$ cat src/rtl/sync_debounce_edge.sv
// sync_debounce_edge: synchronize and debounce one raw input into a clean level plus one-cycle rise/fall pulses
//   clk   rising-edge clock
//   rst   synchronous active-high reset
//   din   raw asynchronous input
//   level debounced level (registered)
//   rise  one-cycle pulse on debounced 0->1 (registered)
//   fall  one-cycle pulse on debounced 1->0 (registered)
module sync_debounce_edge #(
    parameter int SYNC_STAGES     = 2,
    parameter int DEBOUNCE_CYCLES = 4,
    parameter int CNT_W           = 3
) (
    input  logic clk,
    input  logic rst,
    input  logic din,
    output logic level,
    output logic rise,
    output logic fall
);
    typedef enum logic [1:0] {ST_LOW, ST_WAIT_H, ST_HIGH, ST_WAIT_L} state_t;
    localparam logic [CNT_W-1:0] LAST = CNT_W'(DEBOUNCE_CYCLES - 1);
    localparam logic [CNT_W-1:0] ONE  = CNT_W'(1);
    logic [SYNC_STAGES-1:0] sync_q;
    state_t                 state_q, state_d;
    logic [CNT_W-1:0]       cnt_q, cnt_d;
    logic                   level_q, level_d, rise_q, rise_d, fall_q, fall_d;
    logic                   syn;
    assign syn   = sync_q[SYNC_STAGES-1];
    assign level = level_q;
    assign rise  = rise_q;
    assign fall  = fall_q;
    always_ff @(posedge clk) begin
        if (rst) begin
            sync_q  <= '0;
            state_q <= ST_LOW;
            cnt_q   <= '0;
            level_q <= 1'b0;
            rise_q  <= 1'b0;
            fall_q  <= 1'b0;
        end else begin
            sync_q  <= {sync_q[SYNC_STAGES-2:0], din};
            state_q <= state_d;
            cnt_q   <= cnt_d;
            level_q <= level_d;
            rise_q  <= rise_d;
            fall_q  <= fall_d;
        end
    end
    // cnt counts consecutive cycles syn has disagreed with the accepted level
    always_comb begin
        state_d = state_q;
        cnt_d   = '0;
        level_d = level_q;
        rise_d  = 1'b0;
        fall_d  = 1'b0;
        case (state_q)
            ST_LOW: begin
                state_d = syn ? ST_WAIT_H : ST_LOW;
                cnt_d   = syn ? ONE : '0;
            end
            ST_WAIT_H: begin
                if (!syn) begin
                    state_d = ST_LOW;
                end else if (cnt_q == LAST) begin
                    state_d = ST_HIGH;
                    level_d = 1'b1;
                    rise_d  = 1'b1;
                end else begin
                    cnt_d = cnt_q + ONE;
                end
            end
            ST_HIGH: begin
                state_d = syn ? ST_HIGH : ST_WAIT_L;
                cnt_d   = syn ? '0 : ONE;
            end
            ST_WAIT_L: begin
                if (syn) begin
                    state_d = ST_HIGH;
                end else if (cnt_q == LAST) begin
                    state_d = ST_LOW;
                    level_d = 1'b0;
                    fall_d  = 1'b1;
                end else begin
                    cnt_d = cnt_q + ONE;
                end
            end
            default: begin
                state_d = ST_LOW;
                level_d = 1'b0;
            end
        endcase
    end
endmodule

$ cat config.mk
export PLATFORM = ihp-sg13g2
export DESIGN_NAME = sync_debounce_edge
export DESIGN_NICKNAME = d
export VERILOG_FILES = /design/src/rtl/sync_debounce_edge.sv
export SDC_FILE = /design/constraint.sdc
export NUM_CORES = 1
export LEC_CHECK = 0
export ABC_AREA = 1
export BUFFER_PORTS_ARGS = -buffer_cell sg13g2_buf_1
export CAP_MARGIN = 20
export CORE_AREA = 18 18 81 84
export CTS_CLUSTER_SIZE = 7
export DETAILED_ROUTE_END_ITERATION = 8
export DIE_AREA = 0 0 99 102
export GPL_TIMING_DRIVEN = 0
export MAX_ROUTING_LAYER = Metal4
export PLACE_DENSITY_LB_ADDON = 0.08
export SKIP_CTS_REPAIR_TIMING = 1
export SLEW_MARGIN = 0
export SYNTH_ARGS = -nofsm -noshare
export SYNTH_HDL_FRONTEND = slang
export SYNTH_SLANG_ARGS = --single-unit
$ cat constraint.sdc
create_clock -name clk -period 1.55 [get_ports clk]
set_input_delay 0.0775 -clock clk [delete_from_list [all_inputs] [get_ports clk]]
set_output_delay 0.0775 -clock clk [all_outputs]
set_load 0.02 [all_outputs]
$ cat ihp-sg13g2_excerpts/config.mk
# Some lines of ihp-sg13g2/config.mk
# A value set with ?= is a default, which the design's own settings replace.
export DONT_USE_CELLS += \
sg13g2_lgcp_1 \
sg13g2_sighold \
sg13g2_slgcp_1 \
sg13g2_dfrbp_2
export CORE_MARGIN ?= 17.5
export PLACE_DENSITY ?= 0.65
export MIN_ROUTING_LAYER    ?= Metal2
export MAX_ROUTING_LAYER    ?= Metal5
$ cat ihp-sg13g2_excerpts/tech.lef
# Some lines of ihp-sg13g2/lef/sg13g2_tech.lef
LAYER Metal2
  TYPE ROUTING ;
  DIRECTION VERTICAL ;
  PITCH 0.48 ;
  WIDTH 0.20 ;
END Metal2
LAYER Metal3
  TYPE ROUTING ;
  DIRECTION HORIZONTAL ;
  PITCH 0.42 ;
  WIDTH 0.20 ;
END Metal3
LAYER Metal4
  TYPE ROUTING ;
  DIRECTION VERTICAL ;
  PITCH 0.48 ;
  WIDTH 0.20 ;
END Metal4
LAYER Metal5
  TYPE ROUTING ;
  DIRECTION HORIZONTAL ;
  PITCH 0.42 ;
  WIDTH 0.20 ;
END Metal5
# Some lines of ihp-sg13g2/lef/sg13g2_stdcell.lef
SITE CoreSite
  CLASS CORE ;
  SIZE 0.48 BY 3.78 ;
END CoreSite
$ cat ihp-sg13g2_excerpts/setRC.tcl
# Some lines of ihp-sg13g2/setRC.tcl
# Resistance in kohm and capacitance in pF, per um of wire. Final timing uses extracted values instead.
set_layer_rc -layer Metal2 -resistance 2.53519E-03 -capacitance 1.69121E-04
set_layer_rc -layer Metal3 -resistance 1.54329E-03 -capacitance 1.82832E-04
set_layer_rc -layer Metal4 -resistance 6.31424E-04 -capacitance 1.66454E-04
set_layer_rc -layer Metal5 -resistance 6.84051E-04 -capacitance 8.57431E-05
set_wire_rc -signal -resistance 2.07259E-03 -capacitance 1.73072E-04
set_wire_rc -clock -resistance 2.48603E-03 -capacitance 1.44812E-04
$ cat ihp-sg13g2_excerpts/cells.lib
/* Excerpt of the cell library that the flow read, with its values unchanged. It holds, for a
   selection of cell families, the type with the most instances after synthesis of the first run. It
   also covers part of the worst setup path after synthesis of the first run. Some of that path's
   arcs have their delay table, with only the index points near the path's slews and loads. Other
   cells, attributes and tables are omitted. */
/* ihp-sg13g2/lib/sg13g2_stdcell_typ_1p20V_25C.lib */
library (sg13g2_stdcell_typ_1p20V_25C) {
  delay_model : table_lookup;
  capacitive_load_unit (1,pf);
  leakage_power_unit : "1pW";
  time_unit : "1ns";
  voltage_unit : "1V";
  input_threshold_pct_fall : 50;
  input_threshold_pct_rise : 50;
  nom_temperature : 25;
  nom_voltage : 1.2;
  output_threshold_pct_fall : 50;
  output_threshold_pct_rise : 50;
  slew_lower_threshold_pct_fall : 20;
  slew_lower_threshold_pct_rise : 20;
  slew_upper_threshold_pct_fall : 80;
  slew_upper_threshold_pct_rise : 80;
  operating_conditions (sg13g2_stdcell_typ_1p20V_25C) {
    process : 1;
    temperature : 25;
    voltage : 1.2;
  }
  lu_table_template (TIMING_DELAY_7x7ds1) {
    variable_1 : input_net_transition;
    variable_2 : total_output_net_capacitance;
  }
  cell (sg13g2_dfrbpq_1) {
    area : 48.9888;
    cell_leakage_power : 510.516;
    pin (Q) {
      direction : "output";
      function : "IQ";
      timing () {
        related_pin : "CLK";
        timing_sense : non_unate;
        timing_type : rising_edge;
        cell_rise (TIMING_DELAY_7x7ds1) {
          index_1 ("0.0186, 0.0966, 0.174");
          index_2 ("0.001, 0.0234, 0.039");
          values ( \
            "0.156312, 0.221556, 0.264872", \
            "0.193883, 0.259702, 0.303134", \
            "0.219552, 0.28525, 0.328671" \
          );
        }
      }
    }
    pin (CLK) {
      direction : "input";
      capacitance : 0.00276968;
    }
    pin (D) {
      direction : "input";
      capacitance : 0.00141962;
    }
    pin (RESET_B) {
      direction : "input";
      capacitance : 0.00508666;
    }
    ff (IQ,IQN) {
      clear : "RESET_B'";
      clocked_on : "CLK";
      next_state : "D";
    }
  }
  cell (sg13g2_inv_1) {
    area : 5.4432;
    cell_leakage_power : 63.0032;
    pin (Y) {
      direction : "output";
      function : "!(A)";
    }
    pin (A) {
      direction : "input";
      capacitance : 0.00286745;
    }
  }
  cell (sg13g2_nand2_1) {
    area : 7.2576;
    cell_leakage_power : 81.2456;
    pin (Y) {
      direction : "output";
      function : "!(A*B)";
    }
    pin (A) {
      direction : "input";
      capacitance : 0.00288593;
    }
    pin (B) {
      direction : "input";
      capacitance : 0.00297812;
    }
  }
  cell (sg13g2_nor2_1) {
    area : 7.2576;
    cell_leakage_power : 82.9235;
    pin (Y) {
      direction : "output";
      function : "!(A+B)";
      timing () {
        related_pin : "A";
        timing_sense : negative_unate;
        timing_type : combinational;
        cell_fall (TIMING_DELAY_7x7ds1) {
          index_1 ("0.0966, 0.174");
          index_2 ("0.001, 0.0234, 0.039");
          values ( \
            "0.0514367, 0.123247, 0.160424", \
            "0.0665129, 0.158645, 0.202051" \
          );
        }
      }
      timing () {
        related_pin : "B";
        timing_sense : negative_unate;
        timing_type : combinational;
        cell_fall (TIMING_DELAY_7x7ds1) {
          index_1 ("0.0186, 0.0966");
          index_2 ("0.001, 0.0234");
          values ( \
            "0.0219387, 0.0737406", \
            "0.0431965, 0.119781" \
          );
        }
      }
    }
    pin (A) {
      direction : "input";
      capacitance : 0.00304068;
    }
    pin (B) {
      direction : "input";
      capacitance : 0.00291906;
    }
  }
  cell (sg13g2_nor2b_1) {
    area : 9.072;
    pin (Y) {
      direction : "output";
      function : "!(A+!B_N)";
      timing () {
        related_pin : "A";
        timing_sense : negative_unate;
        timing_type : combinational;
        cell_rise (TIMING_DELAY_7x7ds1) {
          index_1 ("0.0186, 0.0966");
          index_2 ("0.001, 0.0234");
          values ( \
            "0.035322, 0.168088", \
            "0.0582541, 0.20336" \
          );
        }
      }
    }
    pin (A) {
      direction : "input";
      capacitance : 0.00292348;
    }
    pin (B_N) {
      direction : "input";
      capacitance : 0.00226593;
    }
  }
  cell (sg13g2_xnor2_1) {
    area : 14.5152;
    pin (Y) {
      direction : "output";
      function : "!(A^B)";
      timing () {
        related_pin : "A";
        timing_sense : non_unate;
        timing_type : combinational;
        cell_rise (TIMING_DELAY_7x7ds1) {
          index_1 ("0.0186, 0.0966, 0.174");
          index_2 ("0.001, 0.0234, 0.039");
          values ( \
            "0.0543961, 0.186415, 0.276347", \
            "0.0819378, 0.218583, 0.308879", \
            "0.0990472, 0.246367, 0.337443" \
          );
        }
      }
    }
    pin (A) {
      direction : "input";
      capacitance : 0.00562179;
    }
    pin (B) {
      direction : "input";
      capacitance : 0.00508831;
    }
  }
}
## Cells and area after synthesis of the first run, for the excerpt's cell types

Instances and area:

| cell | number | area of all instances (um^2) |
|---|---|---|
| dfrbpq_1 | 10 | 489.9 |
| nand2_1 | 6 | 43.5 |
| nor2_1 | 6 | 43.5 |
| nor2b_1 | 4 | 36.3 |
| inv_1 | 4 | 21.8 |
| xnor2_1 | 1 | 14.5 |
| other types (9) | 11 | 103.4 |
| all cells | 42 | 753.0 |

## Worst setup path after synthesis of the first run, arc by arc

Ideal clock, no wire load.

| start of the path | value |
|---|---|
| path type | register to register |
| launch clock arrival | 0.0000 ns |

Arcs:

| cell | arc | transitions | input slew (ns) | fanout | load capacitance (pF) | cell delay (ns) | output arrival (ns) |
|---|---|---|---|---|---|---|---|
| dfrbpq_1 | CLK to Q | rise to rise | 0.0000 | 4 | 0.0141 | 0.1854 | 0.1854 |
| xnor2_1 | A to Y | rise to rise | 0.0674 | 5 | 0.0148 | 0.1549 | 0.3402 |
| nor2_1 | A to Y | rise to fall | 0.1535 | 1 | 0.0028 | 0.0697 | 0.4099 |
| nor2b_1 | A to Y | fall to rise | 0.0447 | 1 | 0.0030 | 0.0552 | 0.4651 |
| nor2_1 | B to Y | rise to fall | 0.0488 | 1 | 0.0014 | 0.0313 | 0.4964 |

| at the end point | value |
|---|---|
| arrival | 0.4964 ns |
| data required time | 1.4328 ns |
| setup slack | 0.9364 ns |

==> results of run 1 <==
## layer usage
| layer | up-vias | GRT usage |
|---|---|---|
| Metal2 | 109 | 0.0456 |
| Metal4 | 0 | 0 |
| Metal3 | 0 | 0.0256 |
| Metal5 | - | - |
| Metal1 | 163 | - |
## critical path, delay by kind of cell (launching register included)
kind / cells / cell delay (ns)
xor+xnor: 1 / 0.21
simple gates: 3 / 0.20
flops: 1 / 0.23
## stage by stage
| stage | power [mW] | setup slack [ns] | area (um^2) | cells |
|---|---|---|---|---|
| final | 0.453 | 0.819 | 882 | 59 |
| after CTS | 0.463 | 0.792 | 882 | 59 |
| after floorplan | 0.364 | 0.936 | 818 | 51 |
| after detailed placement | 0.368 | 0.809 | 855 | 56 |
| after global placement | 0.368 | 0.795 | 855 | 56 |
| after global routing | 0.472 | 0.708 | 882 | 59 |
## final timing paths
kind,startpoint,to,cells after the start
hold / removal,din,sync_q[0]$_SDFF_PP0_,2
setup / recovery,state_q[1]$_SDFFE_PP0P_,level$_SDFFE_PP0P_,4
setup reg to reg,state_q[1]$_SDFFE_PP0P_,level$_SDFFE_PP0P_,4
hold reg to reg,sync_q[0]$_SDFF_PP0_,sync_q[1]$_SDFF_PP0_,1
## state kept, by name, summed over array words and instances, names as in the netlist
name     flops
cnt_q        3
fall         1
level        1
rise         1
state_q      2
sync_q       2
## logic make-up (layout without fill, tap and decap cells)
logic type,after synthesis,count (layout),share of synthesized area
and+or+nand+nor,24,24,0.270
DFF,10,10,0.651
xor gates and xnor gates,1,1,0.0193
buffers and inverters,5,13,0.0386
other,1,10,0.00964
AOI/OAI and AO/OA,1,1,0.0120
## area by class of cell
class	count	area, um^2
clock buffer	3	27.2
fill	297	3130
inverter	5	29.0
multi-input combinational	26	227
sequential	10	490
tie	10	72.6
timing repair buffer	5	36.3
## power by group through the flow
stage | Combinational (mW) | Clock (mW) | Sequential (mW)
floorplan | 0.00688 | 0 | 0.357
global placement | 0.0101 | 0 | 0.358
detailed placement | 0.00984 | 0 | 0.358
CTS | 0.00987 | 0.102 | 0.351
global route | 0.0121 | 0.110 | 0.350
finish | 0.00987 | 0.0919 | 0.352
## cell usage in the layout, fill, tap and decap left out, types with 2 or more instances in the layout
master / count
dfrbpq_1: 10
tiehi: 10
nand2_1: 6
nor2_1: 6
buf_1: 5
inv_1: 4
nor2b_1: 4
buf_2: 3
nor4_1: 2
nand3_1: 2
==> flow_summary_export.csv, run 1 <==
group,metric,value,unit
yosys,yosys-top-cells-area,"dfrbpq_1 65%, nand2_1 5.8%, nor2_1 5.8%",
timing,hold_violations,0,
power,pwr-share-clk,0.203,
timing,rsz0062_at_grt,"false",
yosys,ys_seq_elements,10,
yosys,yosys.area.top_type,"dfrbpq_1",
timing,fin_crit,0.731,ns
yosys,synth_area,753,um^2
worst_setup_path,critPathSlowestCell,"dfrbpq_1",
power,power_switching,0.0612,mW
worst_setup_path,critPathLaunchType,"flip-flop",
worst_setup_path,path_cells,"xnor2_1 > nor2_1 > nor2b_1 > nor2_1",
timing,fanout_violations,0,
cts,insertion_delay,0.16,ns
worst_setup_path,crit_path_frequent_cell,"nor2_1",
worst_setup_path,critPathKind,"flip-flop to flip-flop",
detailed_routing,dr.max_layer_used,"Metal3",
worst_setup_path,required,1.60,ns
worst_setup_path,rrSetupSlack,0.82,ns
detailed_routing,first_pass_iters,2,
cts,ctsLongestPathBuffers,2,
detailed_routing,wl_metal3,454,um
power,powerDensity,514,mW/mm^2
die,fp-row-count,17,
placement,io_buffer_count,5,
detailed_routing,ant_nets,0,
die,fp.coreArea,0.00401,mm^2
global_routing,grt_first_pass_wirelength,1720,um
die,die_x,99,um
die,dieArea,0.0101,mm^2
power,p_comb_frac,0.022,
timing,slew_headroom,0.916,
cts,htreeDepth,1,
power,p_int,0.392,mW
cells_and_area,fin_nets,64,
yosys,synth_warnings,1,
run_status,status,"completed",
worst_setup_path,worstPathArrival,0.78,ns
worst_setup_path,end_kind,"flip-flop",
cts,clk_pin_slew,0.06,ns
power,p_seq_frac,0.775,
job,cap_violations,0,
yosys,synth_cell_types,15,
power,p_leak,194,nW
yosys,synth_top_area_share,0.651,
global_routing,grt_pass1_vias,294,
min_path,hp-class,"input port to flip-flop",
yosys,synthTopCellsByCount,"10 x dfrbpq_1, 6 x nand2_1, 6 x nor2_1",
timing,fin_skew,0.00262,ns
worst_setup_path,critPathMaxFanout,5,
detailed_routing,vias,272,
global_routing,antenna_found_initial,0,
timing,tns,0,ns
detailed_routing,drc,0,
cells_and_area,post-route-util,0.220,
timing,maxSlewViolCount,0,
die,die_height,102,um
power,p_sw_frac,0.135,
timing,worst_slew_pin_slew,0.211,ns
cells_and_area,insertedDiodeCount,0,
yosys,synth_most_common_cell,"dfrbpq_1",
cells_and_area,area_delta_synth_final,17.1,%
yosys,ys_seq_area_frac,0.651,
detailed_routing,wl_per_cell,17.0,um
timing,max_freq,1370,MHz
placement,dpl.hpwl,785,um
timing,post-route-period-util,0.472,
yosys,yosys_most_used_dff,"dfrbpq_1",
detailed_routing,wl_metal2,547,um
power,ir_drop,1.26,mV
die,ios,6,
worst_setup_path,cpPeakStageDelay,0.23,ns
global_routing,grt_max_degree,6,
cts,cts_buffers,3,
cts,root_buffer,"buf_2",
detailed_routing,wirelength,1000,um
die,start_util,0.188,
yosys,synth.avg_cell_area,17.9,um^2
placement,place_congestion,0.571,
cells_and_area,drive_above_1_share,0.102,
timing,finalSetupViolCount,0,
yosys,netlist_instances,42,
die,nWellTaps,0,
timing,holdWs,0.0591,ns
cts,cts_num_sinks,10,
cts,tritoncts,"done",
global_routing,overflow,0,
global_routing,grt_usage,0.0239,
detailed_routing,wl_metal4,0,um
detailed_routing,via_per_inst,4.61,
detailed_routing,first_iter_violations,2,
Note: power is estimated with default switching activity, not from simulation.
==> inputs of run 2 (changes only) <==
Settings changed: ABC_AREA 1 to 0.
Clock period 1.55 ns to 0.8 ns, I/O delays scaled along.
==> run 2 against run 1 <==
  * Wire length grew 10%
  * Clock skew grew 0.0035 ns
  * Setup slack lost 0.75 ns
  * Clock power grew 100%
  * Die area is the same
  * Non-clock buffer count is the same
  * Via count grew 3.3%
  * Sequential power grew 100%
  * Synthesized area grew 4.8%
==> flow_summary_export.csv, run 2 <==
group,metric,value,unit
global_routing,antenna_found_initial,0,
worst_setup_path,worstPathArrival,0.78,ns
timing,fin_crit,0.727,ns
yosys,yosys_most_used_dff,"dfrbpq_1",
yosys,yosys.area.top_type,"dfrbpq_1",
yosys,synth_area,789,um^2
timing,rsz0062_at_grt,"false",
cells_and_area,fin_area,922,um^2
placement,io_buffer_count,5,
die,die_height,102,um
die,fp-row-count,17,
detailed_routing,drc,0,
cts,cts_buffers,3,
global_routing,grt_pass1_vias,298,
job,cap_violations,0,
timing,fanout_violations,0,
power,ir_drop,3.69,mV
cells_and_area,largest_registers,"cnt_q (3), state_q (2), sync_q (2)",
global_routing,overflow,0,
yosys,synth.avg_cell_area,20.8,um^2
yosys,ys_seq_elements,10,
yosys,synth_most_common_cell,"dfrbpq_1",
yosys,synth_comb_area_leader,"simple AND/OR/NAND/NOR gates",
cts,htreeDepth,1,
die,fp.coreArea,0.00401,mm^2
timing,slew_headroom,0.928,
detailed_routing,via_per_inst,5.11,
cts,clk_pin_slew,0.06,ns
power,p_leak,194,nW
timing,hold_violations,0,
die,die_x,99,um
timing,post-route-period-util,0.908,
placement,place_congestion,0.556,
yosys,muxShareOfSynthArea,0,
timing,maxSlewViolCount,0,
timing,finalSetupViolCount,0,
yosys,ys_seq_area_frac,0.621,
cts,tritoncts,"done",
cells_and_area,drive_above_1_share,0.200,
power,p_total,0.940,mW
cells_and_area,largest_reg_flops,3,
worst_setup_path,critPathKind,"flip-flop to flip-flop",
cts,root_buffer,"buf_2",
die,ios,6,
yosys,synth_cell_types,19,
cts,cts_num_sinks,10,
die,nWellTaps,0,
min_path,hp-class,"input port to flip-flop",
global_routing,grt_usage,0.0251,
die,dieArea,0.0101,mm^2
yosys,synth_compound_area_frac,0.0644,
worst_setup_path,required,0.85,ns
placement,dpl-instance-area,891,um^2
cts,ctsLongestPathBuffers,2,
yosys,netlist_instances,38,
cells_and_area,final_cell_mix,"10 x tiehi, 8 x dfrbpq_1, 5 x buf_1",
cells_and_area,fin_nets,60,
worst_setup_path,end_kind,"flip-flop",
yosys,synth_xor_area_frac,0.0184,
yosys,yosys.area_share.simple,0.287,
cells_and_area,insertedDiodeCount,0,
yosys,synthTopCellsByCount,"10 x dfrbpq_1, 3 x a21oi_1, 3 x and2_1, 3 x nand2_1, 3 x nand2b_1",
cts,insertion_delay,0.17,ns
run_status,status,"completed",
cells_and_area,area_delta_synth_final,16.8,%
cells_and_area,regMostFlops,"cnt_q",
yosys,synth_top_area_share,0.621,
global_routing,grt_first_pass_wirelength,1810,um
cells_and_area,final_common_cell,"tiehi",
placement,dpl.hpwl,835,um
worst_setup_path,critPathLaunchType,"flip-flop",
detailed_routing,wl_per_cell,20.1,um
global_routing,grt_max_degree,9,
detailed_routing,first_pass_iters,3,
yosys,synth_warnings,1,
detailed_routing,ant_nets,0,
power,powerDensity,1020,mW/mm^2
die,start_util,0.197,
detailed_routing,wirelength,1100,um
yosys,yosys-top-cells-area,"dfrbpq_1 62%, nand2b_2 3.7%, a21oi_1 3.4%",
timing,worst_slew_pin_slew,0.181,ns
detailed_routing,first_iter_violations,12,
timing,fin_skew,0.00612,ns
timing,max_freq,1380,MHz
worst_setup_path,critPathMaxFanout,4,
timing,holdWs,0.0167,ns
detailed_routing,vias,281,
timing,tns,0,ns
## run 2: cell families (layout without fill, tap and decap cells)
| kind of cell | after synthesis | count (layout) |
|---|---|---|
| compound gates | 5 | 5 |
| buf+inv | 0 | 8 |
| simple gates | 21 | 21 |
| xor+xnor | 1 | 1 |
| other cells | 1 | 10 |
| flops | 10 | 10 |
## run 2: area by class of cell
cell class | count | area [um^2]
fill | 286 | 3090
clock buffer | 3 | 27.2
multi-input combinational | 27 | 292
timing repair buffer | 5 | 36.3
sequential | 10 | 494
tie | 10 | 72.6
## run 2: final timing paths
path                                             end  slack [ns]               startpoint  cells after the start
worst max-delay path             cnt_q[2]$_SDFF_PP0_        0.07  state_q[1]$_SDFFE_PP0P_                      3
worst min-delay path            sync_q[0]$_SDFF_PP0_        0.02                      din                      2
worst max register to register   cnt_q[2]$_SDFF_PP0_        0.07  state_q[1]$_SDFFE_PP0P_                      3
worst min register to register  sync_q[1]$_SDFF_PP0_        0.26     sync_q[0]$_SDFF_PP0_                      1
## run 2: per-stage QoR
step,worst slack (ns),util,cells
4_1_cts,0.0531,0.229,55
3_3_place_gp,0.0697,0.222,52
6_report,0.0734,0.230,55
2_1_floorplan,0.143,-,47
5_1_grt,0.00753,0.230,55
3_5_place_dp,0.0774,0.222,52
## run 2: critical path: stages (launching register included)
cell and delay [ns]:
dfrbpq_1 0.21, nand2b_2 0.13, a21oi_2 0.12, and4_1 0.17
## run 2: routing by layer
layer | global-route usage | wire length (um)
Metal5 | - | 0
Metal3 | 0.0320 | 557
Metal4 | 0 | 0
Metal2 | 0.0414 | 546
## run 2: power by group
part	internal (mW)	total, mW	switching, mW
Sequential	0.696	0.707	0.0107
Combinational	0.0204	0.0482	0.0278
Clock	0.0749	0.185	0.110
==> inputs of run 3 (changes only) <==
Settings changed: BUFFER_PORTS_ARGS -buffer_cell sg13g2_buf_1 to unset, DONT_BUFFER_PORTS set to 1.
==> run 3 against run 2 <==
  * Clock skew is 0.0021 ns lower
  * First-iteration DRC count fell by 17%
  * Non-clock buffer count shrank 3
  * Via count down 5.3%
  * Hold slack got worse by 0.0055 ns
  * Final cell count fell by 5.5%
  * Die area is the same
  * Utilization is 0.18 points lower
  * Combinational power is 23% lower
  * Power down 1.5%
  * Wire length is 1.3% lower
  * Critical path type unchanged
==> flow_summary_export.csv, run 3 (same netlist as run 2, synthesis figures left out) <==
group,metric,value,unit
placement,io_buffer_count,0,
detailed_routing,wl_metal4,4,um
die,fp.coreArea,0.00401,mm^2
detailed_routing,drc,0,
worst_setup_path,r2r_cells,3,
timing,maxSlewViolCount,0,
job,cap_violations,0,
global_routing,grt_pass1_vias,265,
timing,hold_violations,0,
detailed_routing,ant_nets,0,
power,p_total,0.926,mW
cts,ctsLongestPathBuffers,2,
timing,max_freq,1370,MHz
worst_setup_path,r2r_start,"sync_q[1]$_SDFF_PP0_",
global_routing,grt_max_degree,9,
timing,layout_setup_ws,0.0690,ns
die,start_util,0.197,
min_path,hp-class,"input port to flip-flop",
cells_and_area,regMostFlops,"cnt_q",
cells_and_area,drive_above_1_share,0.173,
power,p_comb_frac,0.040,
min_path,worstHoldStart,"rst",
worst_setup_path,critPathLaunchType,"flip-flop",
placement,pre_cts_ws,0.0888,ns
die,die_x,99,um
timing,fin_crit,0.731,ns
detailed_routing,via_per_inst,5.12,
global_routing,grt_usage,0.0242,
die,die_height,102,um
timing,slew_headroom,0.937,
placement,dpl.hpwl,827,um
die,ios,6,
global_routing,grt_first_pass_wirelength,1750,um
power,p_seq_frac,0.774,
cts,htreeDepth,1,
min_path,worstHoldEndpoint,"cnt_q[0]$_SDFF_PP0_",
cells_and_area,insertedDiodeCount,0,
run_status,status,"completed",
die,fp-row-count,17,
detailed_routing,wl_metal2,611,um
cells_and_area,largest_reg_flops,3,
die,nWellTaps,0,
cells_and_area,final_cell_mix,"10 x dfrbpq_1, 10 x tiehi",
cts,tritoncts,"done",
worst_setup_path,worstPathArrival,0.77,ns
die,dieArea,0.0101,mm^2
worst_setup_path,critPathKind,"flip-flop to flip-flop",
timing,finalSetupViolCount,0,
power,p_int,0.792,mW
timing,fanout_violations,0,
cts,cts_num_sinks,10,
detailed_routing,wl_metal3,474,um
detailed_routing,first_pass_iters,4,
cells_and_area,largest_registers,"cnt_q (3), state_q (2), sync_q (2)",
worst_setup_path,end_kind,"flip-flop",
detailed_routing,vias,266,
power,pwr-share-clk,0.186,
worst_setup_path,required,0.84,ns
cells_and_area,post-route-util,0.228,
detailed_routing,wirelength,1090,um
cts,cts_buffers,3,
timing,tns,0,ns
placement,place_congestion,0.565,
power,p_sw_frac,0.145,
power,power_switching,0.134,mW
power,p_leak,195,nW
min_path,hold_depth,2,
power,powerDensity,1010,mW/mm^2
timing,fin_skew,0.00397,ns
cells_and_area,fillers,288,
detailed_routing,wl_per_cell,21.0,um
cts,root_buffer,"buf_2",
detailed_routing,first_iter_violations,10,
timing,post-route-period-util,0.914,
cells_and_area,fin_nets,57,
worst_setup_path,rrSetupSlack,0.07,ns
cells_and_area,area_delta_synth_final,15.9,%
global_routing,overflow,0,
power,ir_drop,2.51,mV
timing,worst_slew_pin_slew,0.158,ns
cts,insertion_delay,0.16,ns
worst_setup_path,reg2reg_to,"cnt_q[2]$_SDFF_PP0_",
timing,rsz0062_at_grt,"false",
global_routing,antenna_found_initial,0,
cts,clk_pin_slew,0.06,ns
worst_setup_path,critPathMaxFanout,4,
==> run 3: cell types whose count changed in the layout (fill, tap and decap cells not counted) <==
cell and change:
dlygate4sd3_1 +2, buf_1 -5, dfrbpq_2 -2, dfrbpq_1 +2
==> run 3: layout make-up <==
class | instances | area (um^2) | area share
multi-input combinational | 27 | 292 | 0.319
sequential | 10 | 490 | 0.536
tie | 10 | 72.6 | 0.0794
clock buffer | 3 | 27.2 | 0.0298
timing repair buffer | 2 | 32.7 | 0.0357
==> run 3: power by group through the flow <==
stage	logic, mW	registers, mW	clock network [mW]
floorplan	0.0260	0.723	0
global placement	0.0276	0.727	0
detailed placement	0.0286	0.728	0
CTS	0.0287	0.716	0.185
global route	0.0411	0.716	0.205
finish	0.0371	0.716	0.172
==> run 3: how the worst max path moves through the flow <==
stage / end / slack [ns] / startpoint
after global routing: fall$_SDFF_PP0_ / 0.007 / cnt_q[1]$_SDFF_PP0_
after floorplan: level$_SDFFE_PP0P_ / 0.14 / cnt_q[1]$_SDFF_PP0_
after CTS: level$_SDFFE_PP0P_ / 0.07 / cnt_q[1]$_SDFF_PP0_
after global placement: level$_SDFFE_PP0P_ / 0.09 / cnt_q[1]$_SDFF_PP0_
after detailed placement: level$_SDFFE_PP0P_ / 0.09 / cnt_q[1]$_SDFF_PP0_
final: cnt_q[2]$_SDFF_PP0_ / 0.07 / sync_q[1]$_SDFF_PP0_
==> run 3: through the flow <==
step	instances	instance area (um^2)	hold slack, ns
2_1_floorplan	47	855	0.0927
3_3_place_gp	47	855	0.0995
3_5_place_dp	47	855	0.100
4_1_cts	50	882	-0.0787
5_1_grt	52	914	0.00696
6_report	52	914	0.0112
==> run 3: critical path, cell delays in order (launching register included) <==
cell      delay (ns)
dfrbpq_1        0.22
nand2b_1        0.13
a21oi_2         0.11
and4_1          0.16
==> run 3: per-layer routing <==
| layer | up-vias | part of all wire | global-route usage |
|---|---|---|---|
| Metal5 | - | 0 | - |
| Metal3 | 4 | 0.43 | 0.0286 |
| Metal4 | 0 | 0.0037 | 0 |
| Metal1 | 154 | - | - |
| Metal2 | 108 | 0.56 | 0.0428 |
